## src/rtl/flash_seq_pkg.sv

```systemverilog
// -----------------------------------------------------------------------------
// flash_seq_pkg
// Shared definitions for the flash command sequencer: operation codes, FSM
// state encoding, flash controller status bit position, transfer sizes and
// small op-decode helpers.
// -----------------------------------------------------------------------------
package flash_seq_pkg;

    // Operation codes carried on cmd_op; 5..7 are illegal.
    localparam logic [2:0] OP_READ_WORD   = 3'd0;
    localparam logic [2:0] OP_PROG_WORD   = 3'd1;
    localparam logic [2:0] OP_SECTOR_ERASE = 3'd2;
    localparam logic [2:0] OP_BULK_ERASE  = 3'd3;
    localparam logic [2:0] OP_READ_ID     = 3'd4;

    // Bit of the controller's one-hot state vector that means "idle".
    localparam int unsigned FL_IDLE_BIT = 0;

    // Bytes moved per word transfer.
    localparam int unsigned READ_WORD_BYTES = 4;
    localparam int unsigned PROG_WORD_BYTES = 4;

    typedef enum logic [2:0] {
        SEQ_IDLE = 3'd0,
        WEN_REQ  = 3'd1,
        WEN_WAIT = 3'd2,
        OP_REQ   = 3'd3,
        OP_WAIT  = 3'd4,
        RSP      = 3'd5
    } seq_state_e;

    function automatic logic op_is_legal(input logic [2:0] op);
        return op <= OP_READ_ID;
    endfunction

    // Operations that modify the array need a write-enable phase first.
    function automatic logic op_needs_wen(input logic [2:0] op);
        return (op == OP_PROG_WORD) || (op == OP_SECTOR_ERASE) ||
               (op == OP_BULK_ERASE);
    endfunction

endpackage

```

## src/rtl/flash_seq_wdog.sv

```systemverilog
// -----------------------------------------------------------------------------
// flash_seq_wdog
// Per-phase watchdog for the flash command sequencer. Counts cycles spent in
// the current waiting state and flags a timeout when the count reaches
// TIMEOUT_CYCLES. Only instantiated when FLASH_SEQ_TIMEOUT_EN is defined.
//
// Ports:
//   clk        system clock
//   rst        asynchronous active-low reset
//   en_i       sequencer is in a request/wait state
//   clr_i      sequencer state changes this cycle
//   timeout_o  count has reached TIMEOUT_CYCLES in the current state
// -----------------------------------------------------------------------------
module flash_seq_wdog #(
    parameter logic [31:0] TIMEOUT_CYCLES = 32'd70_000_000
) (
    input  logic clk,
    input  logic rst,
    input  logic en_i,
    input  logic clr_i,
    output logic timeout_o
);

    logic [31:0] cnt_q, cnt_d;

    always_comb begin
        cnt_d = cnt_q;
        if (!en_i || clr_i) begin
            cnt_d = '0;
        end else begin
            cnt_d = cnt_q + 32'd1;
        end
    end

    always_ff @(posedge clk or negedge rst) begin
        if (!rst) begin
            cnt_q <= '0;
        end else begin
            cnt_q <= cnt_d;
        end
    end

    // The timeout forces a state change, which clears the count, so the
    // counter never runs past the limit.
    assign timeout_o = en_i && (cnt_q == TIMEOUT_CYCLES);

endmodule

```

## src/rtl/flash_cmd_seq.sv

```systemverilog
// -----------------------------------------------------------------------------
// flash_cmd_seq
// Turns single word-level commands (read, program, sector/bulk erase, read ID)
// into the level-request handshake of the flash controller. Write-type
// operations get a write-enable phase first; each phase raises one request,
// waits for the controller to leave idle, drops it, then waits for idle again.
//
// Optional feature: define FLASH_SEQ_TIMEOUT_EN to add a per-phase watchdog
// (flash_seq_wdog) that aborts a stuck phase with rsp_err after
// TIMEOUT_CYCLES cycles. Without it the sequencer waits indefinitely.
//
// Ports:
//   clk, rst               clock, asynchronous active-low reset
//   cmd_valid/cmd_ready    command handshake (ready only when idle)
//   cmd_op/addr/wdata      command fields, latched on acceptance
//   rsp_valid/rdata/err    one-cycle completion pulse with result
//   fl_*_rq/_req           level requests to the flash controller
//   fl_*addr/page, sizes   request parameters from the latched command
//   fl_write_data          latched program data
//   fl_state               controller one-hot state, bit 0 = idle
//   fl_read_data_word      controller's assembled read word
// -----------------------------------------------------------------------------
module flash_cmd_seq
    import flash_seq_pkg::*;
#(
    parameter logic [31:0] TIMEOUT_CYCLES = 32'd70_000_000
) (
    input  logic        clk,
    input  logic        rst,
    input  logic        cmd_valid,
    output logic        cmd_ready,
    input  logic [2:0]  cmd_op,
    input  logic [23:0] cmd_addr,
    input  logic [31:0] cmd_wdata,
    output logic        rsp_valid,
    output logic [31:0] rsp_rdata,
    output logic        rsp_err,
    output logic        fl_read_rq,
    output logic        fl_read_id_rq,
    output logic        fl_write_en_req,
    output logic        fl_write_req,
    output logic        fl_sector_erase_req,
    output logic        fl_bulk_erase_req,
    output logic [23:0] fl_read_addr,
    output logic [23:0] fl_write_page,
    output logic [23:0] fl_sector_erase_addr,
    output logic [9:0]  fl_read_size,
    output logic [7:0]  fl_write_size,
    output logic [31:0] fl_write_data,
    input  logic [12:0] fl_state,
    input  logic [31:0] fl_read_data_word
);

    seq_state_e  state_q, state_d;
    logic [2:0]  op_q, op_d;
    logic [23:0] addr_q, addr_d;
    logic [31:0] wdata_q, wdata_d;
    logic        rsp_valid_q;
    logic        rsp_err_q, rsp_err_d;
    logic [31:0] rsp_rdata_q, rsp_rdata_d;
    logic        fl_idle;
    logic        timeout;

    assign fl_idle = fl_state[FL_IDLE_BIT];

    // Only the idle bit matters to the sequencer.
    logic unused_fl_state;
    assign unused_fl_state = ^fl_state[12:1];

`ifdef FLASH_SEQ_TIMEOUT_EN
    logic in_phase;
    logic state_change;

    assign in_phase     = state_q inside {WEN_REQ, WEN_WAIT, OP_REQ, OP_WAIT};
    assign state_change = (state_d != state_q);

    flash_seq_wdog #(
        .TIMEOUT_CYCLES(TIMEOUT_CYCLES)
    ) u_wdog (
        .clk      (clk),
        .rst      (rst),
        .en_i     (in_phase),
        .clr_i    (state_change),
        .timeout_o(timeout)
    );
`else
    assign timeout = 1'b0;

    logic [31:0] unused_timeout_cfg;
    assign unused_timeout_cfg = TIMEOUT_CYCLES;
`endif

    // Next-state and datapath logic.
    // NOTE: every variable gets a default before the case so no path leaves
    // it unassigned; otherwise synthesis infers a latch to hold the old value.
    always_comb begin
        state_d     = state_q;
        op_d        = op_q;
        addr_d      = addr_q;
        wdata_d     = wdata_q;
        rsp_err_d   = 1'b0;
        rsp_rdata_d = rsp_rdata_q;

        unique case (state_q)
            SEQ_IDLE: begin
                if (cmd_valid) begin
                    op_d    = cmd_op;
                    addr_d  = cmd_addr;
                    wdata_d = cmd_wdata;
                    if (!op_is_legal(cmd_op)) begin
                        state_d   = RSP;
                        rsp_err_d = 1'b1;
                    end else if (op_needs_wen(cmd_op)) begin
                        state_d = WEN_REQ;
                    end else begin
                        state_d = OP_REQ;
                    end
                end
            end
            // Request states: hold the level until the controller goes busy.
            WEN_REQ: begin
                if (timeout) begin
                    state_d   = RSP;
                    rsp_err_d = 1'b1;
                end else if (!fl_idle) begin
                    state_d = WEN_WAIT;
                end
            end
            WEN_WAIT: begin
                if (timeout) begin
                    state_d   = RSP;
                    rsp_err_d = 1'b1;
                end else if (fl_idle) begin
                    state_d = OP_REQ;
                end
            end
            OP_REQ: begin
                if (timeout) begin
                    state_d   = RSP;
                    rsp_err_d = 1'b1;
                end else if (!fl_idle) begin
                    state_d = OP_WAIT;
                end
            end
            OP_WAIT: begin
                if (timeout) begin
                    state_d   = RSP;
                    rsp_err_d = 1'b1;
                end else if (fl_idle) begin
                    state_d = RSP;
                    // READ_ID leaves the ID in the controller; report zero.
                    if (op_q == OP_READ_WORD) begin
                        rsp_rdata_d = fl_read_data_word;
                    end else if (op_q == OP_READ_ID) begin
                        rsp_rdata_d = '0;
                    end
                end
            end
            RSP: begin
                state_d = SEQ_IDLE;
            end
            default: begin
                state_d = SEQ_IDLE;
            end
        endcase
    end

    // NOTE: sequential state uses non-blocking assignments so every register
    // samples pre-edge values, independent of statement order.
    // NOTE: all registers, including the latched command fields, reset so an
    // abandoned command leaves nothing visible on the flash-side outputs.
    always_ff @(posedge clk or negedge rst) begin
        if (!rst) begin
            state_q     <= SEQ_IDLE;
            op_q        <= '0;
            addr_q      <= '0;
            wdata_q     <= '0;
            rsp_valid_q <= 1'b0;
            rsp_err_q   <= 1'b0;
            rsp_rdata_q <= '0;
        end else begin
            state_q     <= state_d;
            op_q        <= op_d;
            addr_q      <= addr_d;
            wdata_q     <= wdata_d;
            // High exactly for the single cycle spent in RSP.
            rsp_valid_q <= (state_d == RSP);
            rsp_err_q   <= rsp_err_d;
            rsp_rdata_q <= rsp_rdata_d;
        end
    end

    // Request levels: decoded from the current state; a timing-out phase drops
    // its request in the same cycle it leaves for RSP.
    always_comb begin
        fl_read_rq          = 1'b0;
        fl_read_id_rq       = 1'b0;
        fl_write_en_req     = 1'b0;
        fl_write_req        = 1'b0;
        fl_sector_erase_req = 1'b0;
        fl_bulk_erase_req   = 1'b0;

        if (!timeout) begin
            if (state_q == WEN_REQ) begin
                fl_write_en_req = 1'b1;
            end else if (state_q == OP_REQ) begin
                case (op_q)
                    OP_READ_WORD:    fl_read_rq          = 1'b1;
                    OP_PROG_WORD:    fl_write_req        = 1'b1;
                    OP_SECTOR_ERASE: fl_sector_erase_req = 1'b1;
                    OP_BULK_ERASE:   fl_bulk_erase_req   = 1'b1;
                    OP_READ_ID:      fl_read_id_rq       = 1'b1;
                    default:         ;
                endcase
            end
        end
    end

    assign cmd_ready            = (state_q == SEQ_IDLE);
    assign rsp_valid            = rsp_valid_q;
    assign rsp_err              = rsp_err_q;
    assign rsp_rdata            = rsp_rdata_q;
    assign fl_read_addr         = addr_q;
    assign fl_write_page        = addr_q;
    assign fl_sector_erase_addr = addr_q;
    assign fl_read_size         = 10'(READ_WORD_BYTES);
    assign fl_write_size        = 8'(PROG_WORD_BYTES);
    assign fl_write_data        = wdata_q;

endmodule
```

## config.mk

```make
export PLATFORM = asap7
export DESIGN_NAME = flash_cmd_seq
export DESIGN_NICKNAME = d
export VERILOG_FILES = /design/src/rtl/flash_seq_pkg.sv /design/src/rtl/flash_seq_wdog.sv /design/src/rtl/flash_cmd_seq.sv
export SDC_FILE = /design/constraint.sdc
export NUM_CORES = 1
export LEC_CHECK = 0
export BUFFER_PORTS_ARGS = -buffer_cell BUFx4_ASAP7_75t_R
export CORE_MARGIN = 1.5
export CORE_UTILIZATION = 35
export CORNER = TC
export DETAILED_ROUTE_END_ITERATION = 12
export PLACE_DENSITY_LB_ADDON = 0.1
export SETUP_SLACK_MARGIN = 30.0
export SYNTH_ARGS = -nofsm -noshare
export SYNTH_HDL_FRONTEND = slang
export SYNTH_SLANG_ARGS = --single-unit
```

## constraint.sdc

```tcl
# times in ps, capacitances in fF
create_clock -name clk -period 290 [get_ports clk]
set_input_delay 29 -clock clk [delete_from_list [all_inputs] [get_ports clk]]
set_output_delay 29 -clock clk [all_outputs]
set_load 5 [all_outputs]
```

# Yosys cells after proc, flatten, opt, wreduce, memory -nomap -nowiden
# Cells that the tools add are included.
dict set report word_totals {
  register_bits 96
  in_bits 107
  output_inout_bits 163
  wordCells 56
}
dict set report classes {
  magnitude_cmp 1
  eq_ne 12
  muxes 29
  n_reduce_logical 7
}
# operator n
set ops {}
lappend ops {{2-to-1 mux 32 bit} 2}
lappend ops {{2-to-1 mux 1 bit} 19}
lappend ops {{== test 3 x 2 -> 1 bit, second input constant} 6}
lappend ops {{2-to-1 mux 3 bit} 6}
lappend ops {{case mux 3 bit (5 select lines)} 1}
lappend ops {{== test 3 x 1 -> 1 bit, second input constant} 3}
lappend ops {{== test 3 bit, second input constant} 3}
lappend ops {{logical NOT 3 bit} 2}
lappend ops {{less-or-equal comparator 3 bit, second input constant} 1}
lappend ops {{AND reduction 3 bit} 1}
lappend ops {{logical OR 1 bit} 2}
lappend ops {{2-to-1 mux 2 bit} 1}
lappend ops {{AND reduction 2 bit} 1}
lappend ops {{nonzero test 2 bit} 1}

# Depth between registers and ports, before layout
# Gate-level depths: netlist of run 1.
dict set report depth {
  depth_word 8
  depth_mapped 5
  depth_no_buf 3
}

# Least setup slack after synthesis of run 1
# Ideal clock, no wire load.
dict set report synth_timing {
  path_type {register to output}
  start {register op_q[2]}
  end {output port fl_bulk_erase_req}
  arrival_time_ps 192.9
  t_required_ps 261.0
  path_slack_ps 68.1
  path_stages_with_launch 5
  n_path_buf 2
  cell_sequence {DFFASRHQNx1 > BUFx2 > BUFx2 > AND4x1 > AND3x1}
}
dict set report synth_between {
  elab_chain_cells 4
}
# element line
set synth_lines {}
lappend synth_lines {{from (decl)} flash_cmd_seq.sv:55} ;# logic [2:0] op_q, op_d;
lappend synth_lines {{from (signal assigned)} flash_cmd_seq.sv:183} ;# op_q <= op_d;
lappend synth_lines {{== test 3 x 2 -> 1 bit} flash_cmd_seq.sv:207} ;# case (op_q)
lappend synth_lines {{2-to-1 mux 1 bit} flash_cmd_seq.sv:207}
lappend synth_lines {{2-to-1 mux 1 bit} flash_cmd_seq.sv:206} ;# end else if (state_q == OP_REQ) begin
lappend synth_lines {{2-to-1 mux 1 bit} flash_cmd_seq.sv:204} ;# if (state_q == WEN_REQ) begin
lappend synth_lines {{to (decl)} flash_cmd_seq.sv:43} ;# output logic fl_bulk_erase_req,
# Every way passes these cells.

# Final worst setup path of run 1
dict set report layout_timing {
  start {register state_q[1]}
  end {output port fl_read_rq}
}
dict set report layout_between {
  elab_chain_cells 3
}
# element line
set layout_lines {}
lappend layout_lines {{from (decl)} flash_cmd_seq.sv:54} ;# seq_state_e state_q, state_d;
lappend layout_lines {{from (signal assigned)} flash_cmd_seq.sv:182} ;# state_q <= state_d;
lappend layout_lines {{== test 3 x 2 -> 1 bit} flash_cmd_seq.sv:206}
lappend layout_lines {{2-to-1 mux 1 bit} flash_cmd_seq.sv:206}
lappend layout_lines {{2-to-1 mux 1 bit (*)} flash_cmd_seq.sv:204}
lappend layout_lines {{to (decl)} flash_cmd_seq.sv:38} ;# output logic fl_read_rq,
# Mark *: on every way between the ends. The rest lies on a longest branch, timed or not.

==> flow_metrics.tcl, run 1 <==
set metrics [dict create \
    critPathMaxFanout 3 \
    dr_wl_m3_um 945 \
    hp-class "in -> reg" \
    coreArea_sq_um 202 \
    layout.cells.non_filler 1013 \
    use_m4 0.0392 \
    grt.busiest_layer "M2" \
    die_x_um 17.4 \
    critPathArrivalTime_ps 251 \
    endpoint_kind "output pin" \
    setup_viol 0 \
    cpMaxStageDelayCell "DFFASRHQNx1" \
    wl_m2_um 721 \
    grt-ovfl-total 0 \
    ir_drop_v 0.00598 \
    place_inst 909 \
    path_buf_inv 3 \
    gr-usage-m2 0.167 \
    ys_types 29 \
    place_congestion 0.539 \
    status "complete, no violations" \
    power_density_nw_per_um2 25200 \
    maxCapViolations 0 \
    dr.pass1.iters 3 \
    num_rows 52 \
    clock_latency_ps 66 \
    critical-path-top-delay-family "flip-flops" \
    synth_area_sq_um 72.4 \
    drc 0 \
    num_vias 6113 \
    wire_per_inst_um 2.03 \
    yosysTopAreaCell "DFFASRHQNx1" \
    cp_common_cell "BUFx6f" \
    track_usage 0.0806 \
    grt_pass1_wl_um 3140 \
    cts_tree "done" \
    startpoint_type "flop" \
    clockBufferDepth 2 \
    p_leak_nw 89.8 \
    synthToLayoutAreaGrowth_pct 50.2 \
    final_common_cell "BUFx4" \
    drtIter0Drc 121 \
    setup_ws_ps 9.71 \
    cts_buffers 9 \
    critical_path.cell_chain "BUFx6f -> OR5x1 -> INVx1 -> BUFx6f" \
    hold_violations 0 \
    cp_slowest_stage_delay_ps 74 \
    portBuffers 239 \
    post-place-ws_ps 31.9 \
    relSlewSlack 0.605 \
    fin_nets 1011 \
    start_util 0.359 \
    yosys_warnings 1 \
    final_cell_mix "BUFx4 (241), TIEHIx1 (98), INVx1 (97), DFFASRHQNx1 (96), BUFx2 (66)" \
    grt_pass1_vias 5941 \
    finalCritPeriodShare 0.967 \
    synth_top_cell_area_share 0.503 \
    skew_ps 3.98 \
    clk_pin_slew_worst_paths_ps 30 \
    synthFlopType "DFFASRHQNx1" \
    ys_seq_area_frac 0.503 \
    fmax_mhz 3570 \
    worstMarginPinSlew_ps 126 \
    cts_root_buffer "BUFx4" \
    synth_area_per_cell_sq_um 0.134 \
    layout_min_cycle_time_ps 280 \
    postRouteWirelength_um 2060 \
    required_ps 261 \
    synthCells 542 \
    m3_usage 0.153 \
    fp.dieH_um 17.4 \
    drive_above_1_share 0.510 \
    clock_sinks 96 \
    finalMaxSlewViolations 0 \
    wl_m4_um 240 \
    ys_seq_elements 96 \
    synthArstFlopShare 1.00 \
    grt_max_degree 39 \
    die_area_sq_um 302 \
    path_class "reg -> out" \
    ant_nets 0 \
    pin_count 270 \
    synth_area_leaders "DFFASRHQNx1 (50%), BUFx2 (9.2%), AND2x2 (6.9%)" \
    cts_htree_levels 3 \
    via_per_inst 6.03 \
    dpl.hpwl_um 1510 \
    diodes 0 \
    rsz0062_at_grt "true" \
]
## synthesized netlist by cell type, types with 2 or more instances
library cell	count
AND2x2	57
INVx1	99
AO21x1	57
OR5x1	2
OR2x2	2
BUFx2	91
OR4x1	33
BUFx3	9
DFFASRHQNx1	96
OA21x2	34
BUFx6f	5
NAND2x1	4
OA211x2	2
AND3x1	4
AND4x1	33
## worst reg2reg max path, stage by stage (launching register included)
cell	delay [ps]
DFFASRHQNx1	72
BUFx6f	24
BUFx6f	17
BUFx6f	16
AND2x4	19
AND5x2	49
BUFx6f	26
BUFx6f	18
OA21x2	20
## layer usage
metal / vias to the layer above / part of all wire
M2: 3182 / 0.35
M3: 489 / 0.46
M4: 156 / 0.12
M6: 0 / 0
M5: 0 / 0.072
M7: - / 0
M1: 2286 / -
## worst paths after layout
check / from / depth (start not counted) / end / slack [ps]
min: cmd_op[2] / 3 / op_q[2]$_DFFE_PN0P_ / 4
min in group asynchronous: rst / 4 / fl_read_addr[5]$_DFFE_PN0P_ / 15
max reg2reg: state_q[1]$_DFF_PN0_ / 8 / rsp_rdata[9]$_DFFE_PN0P_ / 12
max: state_q[1]$_DFF_PN0_ / 4 / fl_read_rq / 10
min reg2reg: fl_write_data[17]$_DFFE_PN0P_ / 2 / fl_write_data[17]$_DFFE_PN0P_ / 69
max in group asynchronous: rst / 4 / fl_write_data[25]$_DFFE_PN0P_ / 220
## area by class of cell
class | count | area [sq um]
tie | 114 | 4.99
timing repair buffer | 344 | 34.5
multi-input combinational | 240 | 23.4
fill | 1062 | 92.9
clock buffer | 9 | 0.919
inverter | 99 | 4.36
tap | 104 | 3.03
sequential | 96 | 36.4
clock inverter | 7 | 1.17
## registers in the layout (all words and copies together), names as in the netlist
register and flops:
state_q 3, rsp_err 1, rsp_rdata 32, op_q 3, rsp_valid 1, fl_write_data 32, fl_read_addr 24
## power by group
| group | internal, W | switching, W | leakage, nW |
|---|---|---|---|
| clock network | 0.0000727 | 0.000151 | 2.02 |
| registers | 0.000631 | 0.0000619 | 16.1 |
| logic | 0.000808 | 0.00102 | 71.7 |
| total | 0.00151 | 0.00123 | 89.8 |
## per-stage QoR
stage	hold slack [ps]	instance area (sq um)	TNS [ps]	total power (W)	utilization
4_1_cts	0.110	107	0	0.00274	0.533
6_report	3.86	109	0	0.00274	0.539
2_1_floorplan	7.84	77.3	0	0.00195	-
3_5_place_dp	45.1	98.3	0	0.00243	0.487
5_1_grt	0.985	109	-0.183	0.00284	0.539
3_3_place_gp	45.1	98.3	0	0.00242	0.487
## kinds of logic (layout without fill, tap and decap cells)
group | Yosys count | after routing | synth area share
AOI/OAI and AO/OA | 97 | 97 | 0.128
xor gates and xnor gates | 1 | 1 | 0.00222
buffers and inverters | 204 | 459 | 0.172
DFF | 96 | 96 | 0.503
other | 2 | 114 | 0.00121
and+or+nand+nor | 142 | 142 | 0.193
## repair_timing
item	4_1_cts	5_1_grt
setup buffers	14	4
resized for setup	35	16
hold buffers	63	3
cloned	3	1
pin swaps	7	4
setup endpoints to repair	27	96
endpoints found under the hold margin	87	3
(Power assumes the default switching activity.)
==> run 2: changes to the inputs <==
--- a/config.mk
+++ b/config.mk
@@ -6,7 +6,7 @@
 export NUM_CORES = 1
 export LEC_CHECK = 0
 export BUFFER_PORTS_ARGS = -buffer_cell BUFx4_ASAP7_75t_R
-export CORE_MARGIN = 1.5
+export CORE_MARGIN = 1
 export CORE_UTILIZATION = 35
 export CORNER = TC
 export DETAILED_ROUTE_END_ITERATION = 12
==> flow_metrics.tcl, run 2 (same netlist as run 1, synthesis figures left out) <==
set metrics [dict create \
    maxCapViolations 0 \
    ant_nets 0 \
    p_leak_nw 88.3 \
    dr.pass1.iters 4 \
    grt-ovfl-total 0 \
    ir_drop_v 0.00495 \
    startpoint_type "flop" \
    cts_htree_levels 3 \
    multi_input_area_sq_um 23.7 \
    critPathArrivalTime_ps 257 \
    fmax_mhz 3500 \
    cts_tree "done" \
    start_util 0.360 \
    required_ps 261 \
    final_common_cell "BUFx4" \
    num_rows 52 \
    clockBufferDepth 2 \
    clock_latency_ps 66 \
    relSlewSlack 0.493 \
    postRouteWirelength_um 1950 \
    die_x_um 16.4 \
    num_vias 6082 \
    power_density_nw_per_um2 25600 \
    endpoint_kind "output pin" \
    drtIter0Drc 147 \
    drive_above_1_share 0.510 \
    place_congestion 0.547 \
    setup_ws_ps 4.06 \
    clock_sinks 96 \
    cts_root_buffer "BUFx4" \
    layout.cells.non_filler 1011 \
    fin_nets 1009 \
    place_inst 913 \
    final_cell_mix "BUFx4 (242), TIEHIx1 (98), INVx1 (97), DFFASRHQNx1 (96), BUFx2 (65)" \
    layout_min_cycle_time_ps 286 \
    drc 0 \
    track_usage 0.0871 \
    post-place-ws_ps 36.1 \
    final_util 0.537 \
    p_total_w 0.00276 \
    fp.dieH_um 16.4 \
    diodes 0 \
    setup_tns_ps 0 \
    skew_ps 4.09 \
    wire_per_inst_um 1.92 \
    reg2reg_depth 5 \
    die_area_sq_um 268 \
    path_class "reg -> out" \
    coreArea_sq_um 201 \
    hp-class "in -> async" \
    worstMarginPinSlew_ps 162 \
    pin_count 270 \
    grt_max_degree 46 \
    grt_pass1_wl_um 2990 \
    finalMaxSlewViolations 0 \
    clk_pin_slew_worst_paths_ps 28 \
    via_per_inst 6.02 \
    synthToLayoutAreaGrowth_pct 49.0 \
    critPathMaxFanout 3 \
    rsz0062_at_grt "true" \
    dpl.hpwl_um 1400 \
    finalCritPeriodShare 0.986 \
    n_fill_cell 1093 \
    grt_pass1_vias 6019 \
    ff_latch_area_sq_um 36.4 \
    hold_violations 0 \
    portBuffers 239 \
    status "complete, no violations" \
    setup_viol 0 \
    cts_buffers 9 \
]
run 2: cell count changes in the layout (fill, tap and decap cells not counted), moves of 2 or more:
cell,change
CKINVDCx5p33,-2
BUFx12f,-2
BUFx10,+2
INVx4,+2
BUFx6f,-5
BUFx3,+4
run 2: cell type report:
type,instances,share of cell area
Sequential cell,96,0.337
Timing Repair Buffer,341,0.311
Clock buffer,12,0.0142
Multi-Input combinational cell,241,0.219
Tap cell,104,0.0281
Inverter,99,0.0407
Clock inverter,4,0.00365
Tie cell,114,0.0462
run 2: critical path: stages (launching register included):
cell	delay [ps]
DFFASRHQNx1	65
BUFx3	28
INVx2	8
AND4x2	37
AND3x1	31
BUFx6f	21
run 2: power breakdown:
group	internal, W	switching (W)	leakage (nW)
registers	0.000632	0.0000608	16.1
logic	0.000806	0.00102	69.7
clock network	0.000107	0.000138	2.48
run 2: per-stage QoR:
stage | instance area [sq um] | hold slack, ps
CTS | 105 | 0.00364
global route | 108 | 0.345
detailed placement | 98.8 | 47.1
global placement | 98.8 | 47.1
floorplan | 77.3 | 7.84
finish | 108 | 2.53
run 2: worst paths after layout:
path / startpoint / slack [ps] / endpoint
hold / removal: rst / 3 / fl_read_addr[18]$_DFFE_PN0P_
setup reg to reg: state_q[0]$_DFF_PN0_ / 39 / rsp_rdata[5]$_DFFE_PN0P_
max in group asynchronous: rst / 222 / fl_write_data[27]$_DFFE_PN0P_
min in group clk: cmd_addr[11] / 7 / fl_read_addr[11]$_DFFE_PN0P_
hold reg to reg: fl_write_data[6]$_DFFE_PN0P_ / 69 / fl_write_data[6]$_DFFE_PN0P_
setup / recovery: state_q[1]$_DFF_PN0_ / 4 / fl_sector_erase_req
run 2: metal layers:
metal / vias to the layer above / routed length [um] / track usage
M7: - / 0 / 0
M6: 0 / 0 / 0
M5: 0 / 132 / 0.0377
M4: 150 / 244 / 0.0489
M3: 436 / 906 / 0.166
M2: 3213 / 662 / 0.178
M1: 2283 / - / -
run 2: timing repair:
action / 4_1_cts / 5_1_grt
setup buffers: 9 / 6
resized for setup: 22 / 8
endpoints found under the hold margin: 71 / 24
hold buffers: 41 / 24
pin swaps: 5 / 3
setup endpoints to repair: 7 / 34
gates cloned: 1 / 1
==> run 3: changes to the inputs <==
--- a/config.mk
+++ b/config.mk
@@ -11,7 +11,8 @@
 export CORNER = TC
 export DETAILED_ROUTE_END_ITERATION = 12
 export PLACE_DENSITY_LB_ADDON = 0.1
-export SETUP_SLACK_MARGIN = 30.0
 export SYNTH_ARGS = -nofsm -noshare
 export SYNTH_HDL_FRONTEND = slang
+export SYNTH_HIERARCHICAL = 1
+export SYNTH_MINIMUM_KEEP_SIZE = 0
 export SYNTH_SLANG_ARGS = --single-unit
==> flow_metrics.tcl, run 3 <==
set metrics [dict create \
    finalCritPeriodShare 0.995 \
    p_sw_frac 0.444 \
    diodes 0 \
    power.share.clock 0.090 \
    fin_area_sq_um 107 \
    layout.cells.non_filler 1003 \
    ys_types 29 \
    finalMaxSlewViolations 0 \
    wire_per_inst_um 1.91 \
    layout_min_cycle_time_ps 289 \
    cts_root_buffer "BUFx4" \
    startpoint_type "flop" \
    dr.pass1.iters 4 \
    final_util 0.531 \
    hp-class "in -> async" \
    cpMaxStageDelayCell "DFFASRHQNx1" \
    critPathMaxFanout 3 \
    coreArea_sq_um 201 \
    n_fill_cell 1085 \
    grt_pass1_wl_um 2930 \
    yosys_warnings 32 \
    fp.dieH_um 16.4 \
    clk_pin_slew_worst_paths_ps 28 \
    dpl.hpwl_um 1400 \
    pin_count 270 \
    ant_nets 0 \
    ir_drop_v 0.00493 \
    cts_buffers 9 \
    status "complete, no violations" \
    clock_sinks 96 \
    comb_power_share 0.654 \
    ys_seq_area_frac 0.503 \
    synth_area_per_cell_sq_um 0.134 \
    path_buf_inv 3 \
    post-synth-top-count-cell "INVx1" \
    synth_compound_area_frac 0.128 \
    relSlewSlack 0.496 \
    portBuffers 239 \
    endpoint_kind "output pin" \
    wl_m2_um 656 \
    dr_wl_m3_um 879 \
    num_vias 6071 \
    crit_path_start "state_q[1]$_DFF_PN0_" \
    start_util 0.360 \
    die_area_sq_um 268 \
    synthArstFlopShare 1.00 \
    synth_xor_area_frac 0.00222 \
    synth_fa_ha_area_frac 0 \
    grt-ovfl-total 0 \
    synth_area_sq_um 72.4 \
    synth_area_leaders "DFFASRHQNx1 (50%), BUFx2 (9.2%), AND2x2 (6.9%)" \
    worstMarginPinSlew_ps 161 \
    seq_power_share 0.256 \
    cts_tree "done" \
    grt_max_degree 46 \
    rrSetupSlack_ps 30 \
    postRouteWirelength_um 1920 \
    drive_above_1_share 0.506 \
    place_congestion 0.547 \
    fin_hold_ws_ps 3.04 \
    critPathArrivalTime_ps 260 \
    synthFlopType "DFFASRHQNx1" \
    hold_violations 0 \
    crit-reg2reg-launch "state_q[2]$_DFF_PN0_" \
    required_ps 261 \
    path_class "reg -> out" \
    place_inst 913 \
    switching_power_w 0.00121 \
    cp_slowest_stage_delay_ps 66 \
    yosysTopAreaCell "DFFASRHQNx1" \
    drc 0 \
    ys_seq_elements 96 \
    critical_path.cell_chain "BUFx3 -> INVx2 -> AND4x2 -> AND3x1 -> BUFx6f" \
    synth_comb_area_leader "simple AND/OR/NAND/NOR gates" \
    post_dp_cell_area_sq_um 98.8 \
    critical-path-top-delay-family "simple AND/OR/NAND/NOR gates" \
    wl_m4_um 248 \
    synthToLayoutAreaGrowth_pct 47.3 \
    final_common_cell "BUFx4" \
    synthCells 542 \
    p_leak_nw 86.1 \
    fin_nets 1001 \
    fmax_mhz 3470 \
    die_x_um 16.4 \
    setup_viol 0 \
    yosys.area_share.simple 0.193 \
    num_rows 52 \
    rsz0062_at_grt "true" \
    skew_ps 4.03 \
    via_per_inst 6.05 \
    clockBufferDepth 2 \
    final_cell_mix "BUFx4 (244), TIEHIx1 (98), INVx1 (97), DFFASRHQNx1 (96), BUFx2 (65)" \
    clock_latency_ps 66 \
    maxCapViolations 0 \
    track_usage 0.0851 \
    cts_htree_levels 3 \
    internal_power_w 0.00151 \
    grt_pass1_vias 5951 \
    synth_commonest_cells "INVx1 (99), DFFASRHQNx1 (96), BUFx2 (91), AND2x2 (57), AO21x1 (57)" \
    power_density_nw_per_um2 25500 \
    synth_top_cell_area_share 0.503 \
    drtIter0Drc 122 \
]
[run 3: cell families (layout without fill, tap and decap cells)]
logic type	after synthesis	after routing
XOR/XNOR	1	1
AO/OA/AOI/OAI	97	97
buffers and inverters	204	449
flip-flops	96	96
other	2	114
AND/OR/NAND/NOR	142	142
[run 3: repair_timing]
| action | CTS | global route |
|---|---|---|
| setup endpoints to repair | 6 | 6 |
| setup buffers | 4 | 4 |
| endpoints found under the hold margin | 71 | 24 |
| gates resized for setup | 15 | 3 |
| cloned | 0 | 1 |
| hold buffers | 41 | 24 |
| pin swaps | 1 | 2 |
[run 3: layer usage]
| layer | global-route usage | part of all wire |
|---|---|---|
| M5 | 0.0374 | 0.068 |
| M3 | 0.159 | 0.46 |
| M4 | 0.0489 | 0.13 |
| M2 | 0.176 | 0.34 |
| M7 | 0 | 0 |
| M6 | 0 | 0 |
[run 3: final cells by class]
class	count	area, sq um	area share
repair buffers	334	32.5	0.305
flip-flops and latches	96	36.4	0.341
multi-input cells	240	23.5	0.220
clock buffers	12	1.53	0.0144
clock inverters	4	0.394	0.00369
well taps	104	3.03	0.0284
tie cells	114	4.99	0.0467
inverters	99	4.36	0.0409
[run 3: power groups by stage]
stage	clock, W	combinational [W]	sequential (W)
5_1_grt	0.000263	0.00184	0.000704
2_1_floorplan	0	0.00126	0.000692
6_report	0.000245	0.00178	0.000695
4_1_cts	0.000250	0.00176	0.000697
3_3_place_gp	0	0.00171	0.000713
3_5_place_dp	0	0.00172	0.000714
[run 3: final timing paths]
| path | endpoint | depth (start not counted) |
|---|---|---|
| worst max-delay path | fl_bulk_erase_req | 5 |
| worst min-delay path | rsp_err$_DFF_PN0_ | 3 |
| min in group clk | fl_read_addr[11]$_DFFE_PN0P_ | 3 |
| max in group asynchronous | fl_write_data[27]$_DFFE_PN0P_ | 3 |
| worst min register to register | fl_write_data[0]$_DFFE_PN0P_ | 2 |
| worst max register to register | rsp_rdata[5]$_DFFE_PN0P_ | 5 |
[run 3: worst min-delay path: stages]
cell	delay, ps
BUFx2	14
BUFx4	25
BUFx6f	34
[run 3: stage by stage]
step | setup TNS [ps] | total power [W] | setup WS [ps]
detailed placement | 0 | 0.00243 | 36.1
CTS | -5.65 | 0.00271 | -2.75
finish | 0 | 0.00272 | 1.49
floorplan | 0 | 0.00195 | 68.1
global placement | 0 | 0.00242 | 38.0
global route | -44.8 | 0.00281 | -10.9
